<file path="config.mk">
export PLATFORM = asap7
export DESIGN_NAME = prefetch_unit
export DESIGN_NICKNAME = d
export VERILOG_FILES = /design/src/rtl/cpu_defs.sv /design/src/rtl/prefetch_fifo.sv /design/src/rtl/prefetch_unit.sv
export SDC_FILE = /design/constraint.sdc
export NUM_CORES = 1
export LEC_CHECK = 0
export BUFFER_PORTS_ARGS = -buffer_cell BUFx2_ASAP7_75t_R
export CAP_MARGIN = 20
export CORE_MARGIN = 1
export CORE_UTILIZATION = 53
export CORNER = WC
export DETAILED_ROUTE_END_ITERATION = 6
export GPL_TIMING_DRIVEN = 0
export MAX_ROUTING_LAYER = M5
export PLACE_DENSITY = 0.82
export SYNTH_ARGS = -nofsm -noshare
export SYNTH_HDL_FRONTEND = slang
export SYNTH_SLANG_ARGS = --single-unit
</file>
<file path="constraint.sdc">
# times in ps, capacitances in fF
create_clock -name clk -period 1230 [get_ports clk]
set_input_delay 61.5 -clock clk [delete_from_list [all_inputs] [get_ports clk]]
set_output_delay 61.5 -clock clk [all_outputs]
set_load 1 [all_outputs]
</file>
<file path="src/rtl/cpu_defs.sv">
// cpu_defs: shared XLEN default, RISC-V opcodes and prefetch FSM state encodings
package cpu_defs;
  localparam int XLEN_DEFAULT = 32;
  localparam logic [6:0] OPC_BRANCH = 7'b1100011;
  localparam logic [6:0] OPC_JAL = 7'b1101111;
  typedef enum logic {FETCH = 1'b0, FULL = 1'b1} state_e;
endpackage

</file>
<file path="src/rtl/prefetch_fifo.sv">
// prefetch_fifo: instruction queue storage with wrapping head/tail pointers, flush and occupancy count
module prefetch_fifo #(
  parameter int WIDTH = 64,
  parameter int DEPTH = 4
) (
  input  logic                         clk,
  input  logic                         rst,
  input  logic                         flush,
  input  logic                         push,
  input  logic                         pop,
  input  logic [WIDTH-1:0]             push_data,
  output logic [WIDTH-1:0]             head_data,
  output logic [$clog2(DEPTH+1)-1:0]   count
);
  localparam int AW = $clog2(DEPTH);
  localparam int CW = $clog2(DEPTH+1);
  logic [WIDTH-1:0] mem_q [DEPTH];
  logic [AW-1:0] head_q, head_d, tail_q, tail_d;
  logic [CW-1:0] count_q, count_d;
  always_comb begin
    head_d = flush ? '0 : head_q + AW'(pop);
    tail_d = flush ? '0 : tail_q + AW'(push);
    count_d = flush ? '0 : count_q + CW'(push) - CW'(pop);
  end
  always_ff @(posedge clk or negedge rst) begin
    if (!rst) begin
      head_q <= '0;
      tail_q <= '0;
      count_q <= '0;
    end else begin
      head_q <= head_d;
      tail_q <= tail_d;
      count_q <= count_d;
    end
  end
  always_ff @(posedge clk) begin
    if (push) mem_q[tail_q] <= push_data;
  end
  assign head_data = mem_q[head_q];
  assign count = count_q;
endmodule

</file>
<file path="src/rtl/prefetch_unit.sv">
// prefetch_unit: FETCH/FULL fetch FSM, fetch-PC and redirect logic over prefetch_fifo; PREFETCH_BTFN_EN enables BTFN prediction
module prefetch_unit
  import cpu_defs::*;
#(
  parameter int              XLEN     = XLEN_DEFAULT,
  parameter int              DEPTH    = 4,
  parameter logic [XLEN-1:0] RESET_PC = '0
) (
  input  logic                       clk,
  input  logic                       rst,
  output logic [XLEN-1:0]            rom_address,
  output logic                       rom_req,
  input  logic                       rom_ready,
  input  logic [31:0]                rom_data,
  input  logic                       redirect,
  input  logic [XLEN-1:0]            redirect_target,
  output logic                       instr_valid,
  input  logic                       instr_ready,
  output logic [31:0]                instr,
  output logic [XLEN-1:0]            pc,
  output logic                       pred_taken,
  output logic [$clog2(DEPTH+1)-1:0] count
);
  localparam int CW = $clog2(DEPTH+1);
`ifdef PREFETCH_BTFN_EN
  localparam int WIDTH = 33 + XLEN;
`else
  localparam int WIDTH = 32 + XLEN;
`endif
  state_e state_q, state_d;
  logic run_q;
  logic [XLEN-1:0] pc_q, pc_d, step;
  logic push, pop;
  logic [CW-1:0] cnt_d;
  logic [WIDTH-1:0] push_data, head;
  always_ff @(posedge clk or negedge rst) begin
    if (!rst) begin
      state_q <= FETCH;
      run_q <= 1'b0;
      pc_q <= RESET_PC;
    end else begin
      state_q <= state_d;
      run_q <= 1'b1;
      pc_q <= pc_d;
    end
  end
  always_comb begin
    state_d = (!redirect && cnt_d == CW'(DEPTH)) ? FULL : FETCH;
  end
  always_comb begin
    rom_req = run_q && state_q == FETCH;
    rom_address = pc_q;
    instr_valid = count != '0;
    instr = instr_valid ? head[XLEN+31:XLEN] : '0;
    pc = instr_valid ? head[XLEN-1:0] : '0;
`ifdef PREFETCH_BTFN_EN
    pred_taken = instr_valid && head[WIDTH-1];
`else
    pred_taken = 1'b0;
`endif
  end
`ifdef PREFETCH_BTFN_EN
  logic signed [31:0] imm;
  logic taken;
  always_comb begin
    taken = rom_data[6:0] == OPC_JAL || (rom_data[6:0] == OPC_BRANCH && rom_data[31]);
    imm = rom_data[6:0] == OPC_JAL
      ? {{11{rom_data[31]}}, rom_data[31], rom_data[19:12], rom_data[20], rom_data[30:21], 1'b0}
      : {{19{rom_data[31]}}, rom_data[31], rom_data[7], rom_data[30:25], rom_data[11:8], 1'b0};
    step = taken ? XLEN'(imm) : XLEN'(4);
    push_data = {taken, rom_data, pc_q};
  end
`else
  always_comb begin
    step = XLEN'(4);
    push_data = {rom_data, pc_q};
  end
`endif
  always_comb begin
    push = rom_req && rom_ready && !redirect;
    pop = instr_valid && instr_ready && !redirect;
    cnt_d = redirect ? '0 : count + CW'(push) - CW'(pop);
    pc_d = redirect ? {redirect_target[XLEN-1:2], 2'b00} : push ? pc_q + step : pc_q;
  end
  prefetch_fifo #(.WIDTH(WIDTH), .DEPTH(DEPTH)) u_fifo (
    .clk(clk),
    .rst(rst),
    .flush(redirect),
    .push(push),
    .pop(pop),
    .push_data(push_data),
    .head_data(head),
    .count(count)
  );
endmodule
</file>
* Word level (Yosys, flattened, before mapping)
Memories as Yosys holds them, arrays and structs flattened. Cells that the tools add are included.
Cells by class: $add $sub $neg 5, equality and inequality tests 1, muxes and demuxes 10, bitwise operators 1, reductions and logical operators 9
Operator list (count):
- 32-bit 2-to-1 mux | 4
- 32-bit by 3-bit adder with 32-bit output, second input constant | 1
- 1-bit logical AND | 6
- 2-bit by 1-bit adder with 2-bit output | 2
- 2-bit 2-to-1 mux | 2
- 3-bit by 1-bit adder with 3-bit output | 1
- 3-bit == test, second input constant | 1
- 1-bit 2-to-1 mux | 3
- 3-bit 2-to-1 mux | 1
- 3-bit nonzero test | 1
- 3-bit by 1-bit subtractor with 3-bit output | 1
- 2-bit nonzero test | 1
- 1-bit logical NOT | 1
- 1-bit NOT | 1
Word-level totals: register bits 41, memory bits (writable) 256, input port bits 69, output and inout bits 102, word-level logic and storage cells 33, memories 1
Memories:
- u_fifo.mem_q | words 4, width 64, read ports 1, clocked after Yosys merged registers in 0, write ports 1, RTL line prefetch_fifo.sv:17 | logic [WIDTH-1:0] mem_q [DEPTH];

* Depth between registers and ports, before layout
Gate-level depths: netlist of run 1.
depth after elaboration 10, depth in mapped cells 11

* Hierarchy
From an unflattened synthesis of run 1, not the netlist that was laid out.
Second synthesis, totals: cell total of the unflattened synthesis 1821, area total of the unflattened synthesis 220.260 um2
Modules (own cells, without submodules):
- prefetch_fifo | times used 1, cells an instance 1518, area an instance 183.300 um2, sequential area each 77.303 um2
- prefetch_unit | times used 1, cells an instance 303, area an instance 36.960 um2, sequential area each 12.131 um2

* Worst setup path before layout of run 1
No wires, ideal clock.
path kind reg-to-reg, start point reg state_q, end point reg state_q, library setup time 36.2 ps, data arrival time 562.6 ps, slack 631.2 ps, cell stages (with the launch flop) 12, path buffers 3, path through DFFASRHQNx1 -> BUFx2 -> INVx1 -> OR3x1 -> BUFx2 -> BUFx2 -> OR4x1 -> FAx1 -> XNOR2x2 -> XNOR2x2 -> AND2x2 -> AND4x1
Between the ends: cells in the longest elaborated chain, start to end 10
Ends and longest elaborated chain:
- from (decl) | RTL line prefetch_unit.sv:30 | state_e state_q, state_d;
- from (signal assigned) | RTL line prefetch_unit.sv:42 | state_q <= state_d;
- 1-bit NOT | RTL line prefetch_unit.sv:51 | rom_req = run_q && state_q == FETCH;
- 1-bit logical AND | RTL line prefetch_unit.sv:51
- 1-bit logical AND (2 in a row) | RTL line prefetch_unit.sv:80 | push = rom_req && rom_ready && !redirect;
- 3-bit by 1-bit adder with 3-bit output | RTL line prefetch_unit.sv:82 | cnt_d = redirect ? '0 : count + CW'(push) - CW'(pop);
- 3-bit by 1-bit subtractor with 3-bit output | RTL line prefetch_unit.sv:82
- 3-bit 2-to-1 mux | RTL line prefetch_unit.sv:82
- via cnt_d[2] | RTL line prefetch_unit.sv:34 | logic [CW-1:0] cnt_d;
- 3-bit == test | RTL line prefetch_unit.sv:48 | state_d = (!redirect && cnt_d == CW'(DEPTH)) ? FULL : FETCH;
- 1-bit logical AND | RTL line prefetch_unit.sv:48
- 1-bit 2-to-1 mux | RTL line prefetch_unit.sv:48
- via state_d | RTL line prefetch_unit.sv:30
The timed path passes the listed nets, and every way through them passes these cells. A chain may end at the register's enable or synchronous reset.

* Worst setup path after layout of run 1
Ends and elaborated chain as after synthesis.

==> impl_metrics.yaml, run 1 <==
synthesis:
  ys_seq_area_frac: 0.4095
  syn_avg_cell_area_um2: 0.1252
  synth_common_cells: "DFFHQNx1 (248), INVx1 (232), OA21x2 (225), BUFx2 (158), NAND2x1 (132)"
  synth_cell_types: 35
  synth_most_common_cell: "DFFHQNx1"
  async_reset_ff_frac: 0.1359
  netlist_area_um2: 212.7
  synth_top_area_frac: 0.3400
  synth.area.top_cells: "DFFHQNx1 (34%), OA21x2 (11%), OA211x2 (7.0%)"
  synthFlopType: "DFFHQNx1"
  ys_ff_latch: 287
  synth-warning-count: 1
  synth_area_leader_cell: "DFFHQNx1"
  synthCells: 1699
placed_design:
  dp_cells: 2050
  numPortBuffers: 162
  globalplace.congestion: 0.5919
  dp_hpwl_um: 3828
critical_path:
  worst_setup_path_start_kind: "flop"
  cp_max_fo: 10
  worstSetupPathType: "flop to flop"
  worstPathArrival_ps: 763
  crit_path_end_kind: "flop"
  crit_required_ps: 1342
power_and_ir_drop:
  vdd_drop_max_mv: 1.193
  clkPwrFrac: 0.178
  report.power.total_mw: 0.9767
  leakage_nw: 2888
  p_seq_frac: 0.405
  p_per_area_mw_per_mm2: 3976
  p_int_mw: 0.6728
  swShare: 0.3082
  comb_power_share: 0.417
  p_sw_mw: 0.3010
drt:
  route.detailed.drc: 0
  vias: 16800
  drt-total-wl_um: 5280
  antenna_left: 0
  drtIter0Drc: 434
  firstDrtPassIters: 6
  drt-vias-per-instance: 7.631
  routedWlPerCell_um: 2.399
global_routing:
  grt_util_m3: 0.2703
  gr-usage-m2: 0.2976
  grt_overflow: 0
  grt_busiest_layer: "M2"
  grt_pass1_vias: 15310
  grt_pass1_wl_um: 8021
  grt_max_degree: 40
  grtUsageTotal: 0.1673
  grt.m4_usage: 0.02617
cts:
  root_buffer: "BUFx4"
  cts.clk_slew.worst_paths_ps: 24
  cts_tree: "built"
  cts.path.max_buffers: 3
  cts_buffers: 37
  clk_latency_ps: 138
  cts_sinks: 287
  post_cts.repair.setup_buffers: 0
  h-tree-depth: 2
  cts_resized: 0
  holdBufCountCts: 84
timing:
  min_period_ps: 651.1
  fin_crit_sh: 0.5293
  fin_skew_ps: 12.16
  finalHoldViolations: 0
  drv_slew: 0
  tightest_slew_ps: 279.7
  slew_headroom: 0.1260
  tns_ps: 0
  finalSetupViolCount: 0
  rsz0062_at_grt: "no"
  fmax_mhz: 1536
worst_hold_path:
  min_path_type: "input port to asynchronous set/reset pin"
floorplanning:
  pin_count: 171
  fp-row-count: 73
  die_x_um: 22.03
  core_area_um2: 393.8
  initial_utilization: 0.5401
  die-area_um2: 485.5
  die-height_um: 22.03
finish:
  drive_gt1_frac: 0.4341
  areaGrowthSynthToFinish_pct: 15.47
  instances_no_fill: 2201
  final_nets: 2101
  antennaDiodeCount: 0
status:
  status: "complete, no violations"
run:
  drv_cap: 0
## power by group through the flow
stage	Clock (mW)	Combinational (mW)	Sequential, mW
3_5_place_dp	0	0.402	0.403
6_report	0.174	0.408	0.395
4_1_cts	0.174	0.407	0.395
2_1_floorplan	0	0.318	0.396
5_1_grt	0.181	0.427	0.399
3_3_place_gp	0	0.397	0.401
## path summary, 6_finish.rpt
check,start,endpoint,slack [ps],depth (start not counted)
max,state_q$_DFF_PN0_,state_q$_DFF_PN0_,579,11
min,rst,rom_address[30]$_DFFE_PN0P_,2,2
max reg2reg,state_q$_DFF_PN0_,state_q$_DFF_PN0_,579,11
min reg2reg,u_fifo.mem_q[0][7]$_DFFE_PP_,u_fifo.mem_q[0][7]$_DFFE_PP_,81,1
max in group asynchronous,rst,rom_address[7]$_DFFE_PN0P_,1158,2
min in group clk,redirect_target[21],rom_address[21]$_DFFE_PN0P_,7,4
## metal layers
layer / wire (um) / vias up
M1: - / 6386
M2: 1848 / 8969
M3: 2613 / 1272
M4: 652 / 169
M5: 166 / 0
M6: 0 / 0
M7: 0 / -
## critical path, stage by stage (launching register included)
cell	delay [ps]
DFFASRHQNx1	80
BUFx2	49
INVx1	32
OR3x1	48
BUFx2	51
BUFx2	66
OR4x1	72
FAx1	39
XNOR2x2	65
XNOR2x2	43
AND2x2	32
AND4x1	46
## cell families (layout without fill, tap and decap cells)
| family | after synthesis | after routing | synth area share |
|---|---|---|---|
| AO/OA/AOI/OAI | 558 | 558 | 0.2848 |
| XOR/XNOR | 10 | 10 | 0.007540 |
| adder cells (fa/ha/maj) | 1 | 1 | 0.0009596 |
| buffers and inverters | 401 | 714 | 0.1078 |
| flip-flops | 287 | 287 | 0.4095 |
| other | 2 | 45 | 0.0004113 |
| AND/OR/NAND/NOR | 440 | 440 | 0.1890 |
## area by class of cell
class                   instances  area [um2]
clock inverters                 3      0.1895
plain buffers                 169       12.77
multi-input cells            1009       102.6
flip-flops and latches        287       87.10
inverters                     232       10.15
fillers                      2047       148.2
repair buffers                250       18.23
well taps                     146       4.257
tie cells                      45       1.968
clock buffers                  60       8.354
## per-stage QoR
stage / utilization / instance area (um2) / setup slack, ps / hold slack (ps)
6_report: 0.6237 / 245.6 / 578.9 / 1.575
5_1_grt: 0.6237 / 245.6 / 561.8 / 0.5924
4_1_cts: 0.6230 / 245.3 / 583.9 / 2.953
3_5_place_dp: 0.5857 / 230.7 / 582.4 / 81.77
3_3_place_gp: 0.5857 / 230.7 / 591.4 / 80.22
2_1_floorplan: - / 214.6 / 631.2 / 33.25
## sequential cells by signal, summed over array words and instances (netlist names)
| name | cells |
|---|---|
| u_fifo.head_q | 2 |
| u_fifo.count | 3 |
| u_fifo.mem_q | 248 |
| run_q | 1 |
| u_fifo.tail_q | 2 |
| state_q | 1 |
| rom_address | 30 |
## layout by cell type (no fill, tap or decap), types with 3 or more instances in the layout
master / instances
BUFx3: 6
DFFASRHQNx1: 39
BUFx4f: 10
BUFx6f: 5
AND5x1: 3
TIEHIx1: 40
XNOR2x2: 10
TIELOx1: 5
OR4x1: 20
NOR2x1: 6
INVx1: 233
AOI21x1: 61
OA21x2: 225
OA211x2: 127
BUFx4: 5
AO22x1: 6
BUFx2: 420
OAI21x1: 14
AND2x2: 27
OR3x1: 109
DFFHQNx1: 248
AND3x1: 102
AO21x1: 106
NAND2x1: 132
BUFx8: 32
OA221x2: 3
AO31x2: 10
OR2x2: 8
AND4x1: 4
NOR3x1: 9
OR5x1: 19
No activity file was read; power rests on OpenSTA's default activity.
==> run 2, diff against run 1 <==
- ABC_AREA: default -> 1
- clock period: 1230 -> 650 ps (I/O delays scaled with it)
==> run 2 against run 1 <==
Compared with the run above: final cell count fell by 2.4%; critical path depth increased by 3; non-clock buffer count rose by 106; die area down 3.8%; via count down 6.9%; synthesized area is 4.2% lower; sequential cell count unchanged; hold slack gained 7.3 ps; global-route usage shrank 0.30 points; synthesized cell count fell by 12%; first-iteration DRC count decreased by 38%; setup slack worse by 530 ps; critical path type unchanged; largest cell class unchanged.
==> impl_metrics.yaml, run 2 <==
status:
  status: "complete, no violations"
synthesis:
  synth_cell_types: 34
  syn_avg_cell_area_um2: 0.1364
  netlist_area_um2: 203.7
  synth_most_common_cell: "NAND2x1"
  ys_seq_area_frac: 0.4275
  synthCells: 1494
  synth.area.top_cells: "DFFHQNx1 (35%), OA21x2 (13%), NAND2x1 (12%)"
  synth-warning-count: 1
  synth_top_area_frac: 0.3549
  synth_common_cells: "NAND2x1 (288), AO21x1 (270), OA21x2 (253), DFFHQNx1 (248), AOI21x1 (71)"
  ys_ff_latch: 287
  async_reset_ff_frac: 0.1359
  synthFlopType: "DFFHQNx1"
  synth_area_leader_cell: "DFFHQNx1"
cts:
  post_cts.repair.setup_buffers: 0
  cts.path.max_buffers: 3
  cts_buffers: 36
  cts_sinks: 287
  h-tree-depth: 2
  clk_latency_ps: 141
  root_buffer: "BUFx4"
  holdBufCountCts: 234
  cts_tree: "built"
  cts.clk_slew.worst_paths_ps: 23
timing:
  finalHoldViolations: 0
  fmax_mhz: 1663
  worst_slack_ps: 48.64
  min_period_ps: 601.4
  fin_crit_sh: 0.9252
  drv_slew: 0
  rsz0062_at_grt: "no"
  finalSetupViolCount: 0
  slew_headroom: 0.6031
  tns_ps: 0
  fin_skew_ps: 12.32
  hold_ws_ps: 8.918
  tightest_slew_ps: 127.0
power_and_ir_drop:
  leakage_nw: 3222
  vdd_drop_max_mv: 2.056
  p_per_area_mw_per_mm2: 6455
  report.power.total_mw: 1.601
critical_path:
  worstSetupPathType: "flop to flop"
  worstPathArrival_ps: 713
  cp_max_fo: 10
  crit_required_ps: 761
  crit_path_end_kind: "flop"
  worst_setup_path_start_kind: "flop"
floorplanning:
  fp-row-count: 72
  die_x_um: 21.61
  die-area_um2: 466.8
  initial_utilization: 0.5361
  pin_count: 171
  die-height_um: 21.61
  core_area_um2: 380.0
global_routing:
  grtUsageTotal: 0.1643
  grt_overflow: 0
  grt_pass1_vias: 14970
  grt_pass1_wl_um: 7580
  grt_max_degree: 40
drt:
  antenna_left: 0
  routedWlPerCell_um: 2.258
  vias: 15640
  firstDrtPassIters: 3
  drt-total-wl_um: 4850
  route.detailed.drc: 0
  drt-vias-per-instance: 7.279
  drtIter0Drc: 270
run:
  drv_cap: 0
placed_design:
  dp_cells: 1844
  globalplace.congestion: 0.6102
  dp_hpwl_um: 3288
  dp_slack_ps: 56.65
  numPortBuffers: 163
finish:
  areaGrowthSynthToFinish_pct: 21.75
  layout_common_cells: "BUFx2 (479), NAND2x1 (288), AO21x1 (270), OA21x2 (253), DFFHQNx1 (248)"
  largest_register_ff_count: 248
  final_common_cell: "BUFx2"
  regMostFlops: "u_fifo.mem_q"
  antennaDiodeCount: 0
  fill_cells: 1883
  final_nets: 2050
  instances_no_fill: 2148
  drive_gt1_frac: 0.4366
worst_hold_path:
  min_path_type: "input port to flop"
## run 2: cell types whose count changed in the layout (fill, tap and decap cells not counted), moves of 20 or more
cell | before | now
BUFx2 | 420 | 479
BUFx12f | 0 | 27
OR3x1 | 109 | 9
NOR2x1 | 6 | 35
NAND2x1 | 132 | 288
OA211x2 | 127 | 0
OA21x2 | 225 | 253
INVx1 | 233 | 55
BUFx4f | 10 | 30
AND3x1 | 102 | 16
AO21x1 | 106 | 270
## run 2: stage by stage
step | area [um2] | utilization
final | 248.1 | 0.6527
after global placement | 221.7 | 0.5834
after global routing | 248.1 | 0.6527
after floorplan | 205.6 | -
after CTS | 247.5 | 0.6512
after detailed placement | 221.7 | 0.5834
## run 2: final timing paths
kind | startpoint | to | slack [ps] | cells after the start
min | instr_ready | u_fifo.head_q[1]$_DFF_PN0_ | 9 | 6
min in group asynchronous | rst | rom_address[25]$_DFFE_PN0P_ | 27 | 7
min reg2reg | u_fifo.mem_q[3][20]$_DFFE_PP_ | u_fifo.mem_q[3][20]$_DFFE_PP_ | 96 | 2
max in group asynchronous | rst | u_fifo.head_q[0]$_DFF_PN0_ | 564 | 7
max | state_q$_DFF_PN0_ | state_q$_DFF_PN0_ | 49 | 14
max reg2reg | state_q$_DFF_PN0_ | state_q$_DFF_PN0_ | 49 | 14
## run 2: layout make-up
type | instances | area [um2] | share of cell area
Multi-Input combinational cell | 1027 | 98.88 | 0.3986
Timing Repair Buffer | 405 | 29.60 | 0.1193
Clock buffer | 59 | 8.413 | 0.03392
Sequential cell | 287 | 87.10 | 0.3511
Inverter | 58 | 2.581 | 0.01040
Buffer | 120 | 15.09 | 0.06084
Tap cell | 144 | 4.199 | 0.01693
Clock inverter | 3 | 0.2187 | 0.0008817
Tie cell | 45 | 1.968 | 0.007935
## run 2: power breakdown
group / internal (mW) / switching (mW) / total, mW
clock network: 0.185 / 0.147 / 0.332
logic: 0.335 / 0.271 / 0.608
registers: 0.589 / 0.0717 / 0.661
total: 1.11 / 0.489 / 1.60
## run 2: cell families after synthesis
family,count (synthesis),synth area share
xor gates and xnor gates,6,0.004723
adders and majority gates,1,0.001002
DFF,287,0.4275
and+or+nand+nor,388,0.1719
buffers and inverters,178,0.08673
AOI/OAI and AO/OA,632,0.3077
other,2,0.0004294
## run 2: layer usage
layer  routed length (um)  up-vias  track usage
M1                      -     5952            -
M2                   1759     8541       0.2909
M3                   2451     1007       0.2716
M4                    531      135      0.02697
M5                    108        0      0.02078
M6                      0        0            -
M7                      0        -            -
## run 2: worst max-delay path: stages (launching register included)
cell	delay, ps
DFFASRHQNx1	96
INVx2	23
NOR2x2	21
NAND2x2	42
NOR2x2	28
BUFx2	54
BUFx2	64
NAND2x1	40
FAx1	40
NAND2x1	28
AND2x2	32
OA21x2	30
BUFx2	30
NAND2x1	17
AOI21x1	19
==> run 3, diff against run 2 <==
- CORE_UTILIZATION: 53 -> 50
- PLACE_DENSITY: 0.82 -> 0.78
==> run 3 against run 2 <==
Compared with the run above: utilization decreased by 3.8 points; die area increased by 5.4%; setup slack got worse by 7.2 ps; design area decreased by 0.19%; sequential share of layout area increased by 0.066 points; sequential cell count unchanged; global-route usage decreased by 1.1 points; register-to-register slack got worse by 7 ps; critical path type unchanged.
==> impl_metrics.yaml, run 3 (synthesized netlist as in run 2, its figures left out) <==
global_routing:
  grt_overflow: 0
  grtUsageTotal: 0.1535
  grt_pass1_wl_um: 7421
  grt_pass1_vias: 14530
  grt_max_degree: 40
critical_path:
  slowest_delay_ps: 97
  cp_top_family: "simple AND/OR/NAND/NOR gates"
  r2r_slack_ps: 41
  worst_setup_path_start_kind: "flop"
  worstPathArrival_ps: 717
  path_depth: 14
  endpoint: "state_q$_DFF_PN0_"
  worstSetupPathType: "flop to flop"
  crit_required_ps: 759
  rr_worst_depth: 14
  cp_max_fo: 10
  crit_path_end_kind: "flop"
  crit_start: "state_q$_DFF_PN0_"
  timing.rr.end: "state_q$_DFF_PN0_"
  crit_buf_inv: 4
  cp_slowest_cell: "DFFASRHQNx1"
  worstReg2RegStart: "state_q$_DFF_PN0_"
  crit_chain: "INVx2, NOR2x2, NAND2x2, NOR2x2, BUFx2, BUFx2, NAND2x1, FAx1, NAND2x1, AND2x2, OA21x2, BUFx2, NAND2x1, AOI21x1"
drt:
  drt-vias-per-instance: 7.164
  routedWlPerCell_um: 2.252
  drtIter0Drc: 270
  drt-total-wl_um: 4841
  firstDrtPassIters: 4
  antenna_left: 0
  vias: 15400
  route.detailed.drc: 0
finish:
  layout_common_cells: "BUFx2 (484), NAND2x1 (288), AO21x1 (270), OA21x2 (253), DFFHQNx1 (248)"
  largest_register_ff_count: 248
  regMostFlops: "u_fifo.mem_q"
  final_common_cell: "BUFx2"
  design_area_um2: 247.6
  final_nets: 2048
  drive_gt1_frac: 0.4346
  antennaDiodeCount: 0
  fill_cells: 2070
  areaGrowthSynthToFinish_pct: 21.52
timing:
  min_period_ps: 608.6
  finalHoldViolations: 0
  slew_headroom: 0.6004
  tns_ps: 0
  tightest_slew_ps: 127.9
  rsz0062_at_grt: "no"
  fin_skew_ps: 9.578
  fin_crit_sh: 0.9363
  fmax_mhz: 1643
  drv_slew: 0
  finalSetupViolCount: 0
floorplanning:
  die_x_um: 22.19
  core_area_um2: 402.4
  pin_count: 171
  initial_utilization: 0.5063
  die-area_um2: 492.2
  die-height_um: 22.19
  fp-row-count: 74
worst_hold_path:
  min_path_type: "input port to flop"
  hp-start: "redirect_target[7]"
  hold_depth: 5
placed_design:
  place_area_um2: 221.8
  dp_hpwl_um: 3294
  numPortBuffers: 163
  globalplace.congestion: 0.5972
cts:
  cts.clk_slew.worst_paths_ps: 23
  cts_tree: "built"
  h-tree-depth: 2
  root_buffer: "BUFx4"
  cts.path.max_buffers: 3
  cts_buffers: 37
  cts_sinks: 287
  clk_latency_ps: 137
power_and_ir_drop:
  vdd_drop_max_mv: 3.000
  p_per_area_mw_per_mm2: 6414
  leakage_nw: 3211
  report.power.total_mw: 1.588
run:
  drv_cap: 0
status:
  status: "complete, no violations"
==> run 3: worst min path at each step <==
stage,to,slack (ps)
2_1_floorplan,rom_address[10]$_DFFE_PN0P_,4
3_3_place_gp,rom_address[17]$_DFFE_PN0P_,64
3_5_place_dp,rom_address[17]$_DFFE_PN0P_,63
4_1_cts,rom_address[21]$_DFFE_PN0P_,0.3
5_1_grt,rom_address[6]$_DFFE_PN0P_,0.3
6_report,rom_address[7]$_DFFE_PN0P_,9
==> run 3: through the flow <==
step,worst slack (ps),std cells,hold slack [ps],util
after floorplan,117.3,1537,4.252,-
final,41.43,2150,9.278,0.6152
after detailed placement,59.95,1848,63.46,0.5512
after CTS,61.99,2142,0.3162,0.6138
after global placement,68.27,1848,63.71,0.5512
after global routing,24.21,2150,0.3332,0.6152
==> run 3: what timing repair did <==
action	in CTS	in global routing
hold buffers	231	8
hold endpoints to repair	201	8
setup buffers	0	0
==> run 3: where the power goes <==
group / total, mW / switching [mW] / internal, mW
sequential: 0.661 / 0.0716 / 0.589
clock: 0.320 / 0.143 / 0.177
combinational: 0.607 / 0.271 / 0.333
total: 1.59 / 0.486 / 1.10
==> run 3: layout make-up <==
cell class | instances | area, um2 | share of cell area
Inverter | 58 | 2.581 | 0.01042
Timing Repair Buffer | 402 | 29.38 | 0.1187
Multi-Input combinational cell | 1027 | 98.88 | 0.3994
Clock buffer | 59 | 8.063 | 0.03257
Sequential cell | 287 | 87.10 | 0.3518
Clock inverter | 4 | 0.2041 | 0.0008245
Buffer | 120 | 15.09 | 0.06095
Tie cell | 45 | 1.968 | 0.007950
Tap cell | 148 | 4.316 | 0.01743
==> run 3: worst min-delay path: stages <==
cell     delay [ps]
BUFx2            23
BUFx2            26
BUFx2            26
AND2x2           27
AO221x1          32
==> run 3: routing by layer <==
metal | vias to the layer above | wire length, um | global-route usage
M2 | 8393 | 1807 | 0.2738
M4 | 134 | 484 | 0.02427
M6 | 0 | 0 | -
M3 | 928 | 2423 | 0.2518
M5 | 0 | 126 | 0.02099
M7 | - | 0 | -
M1 | 5948 | - | -
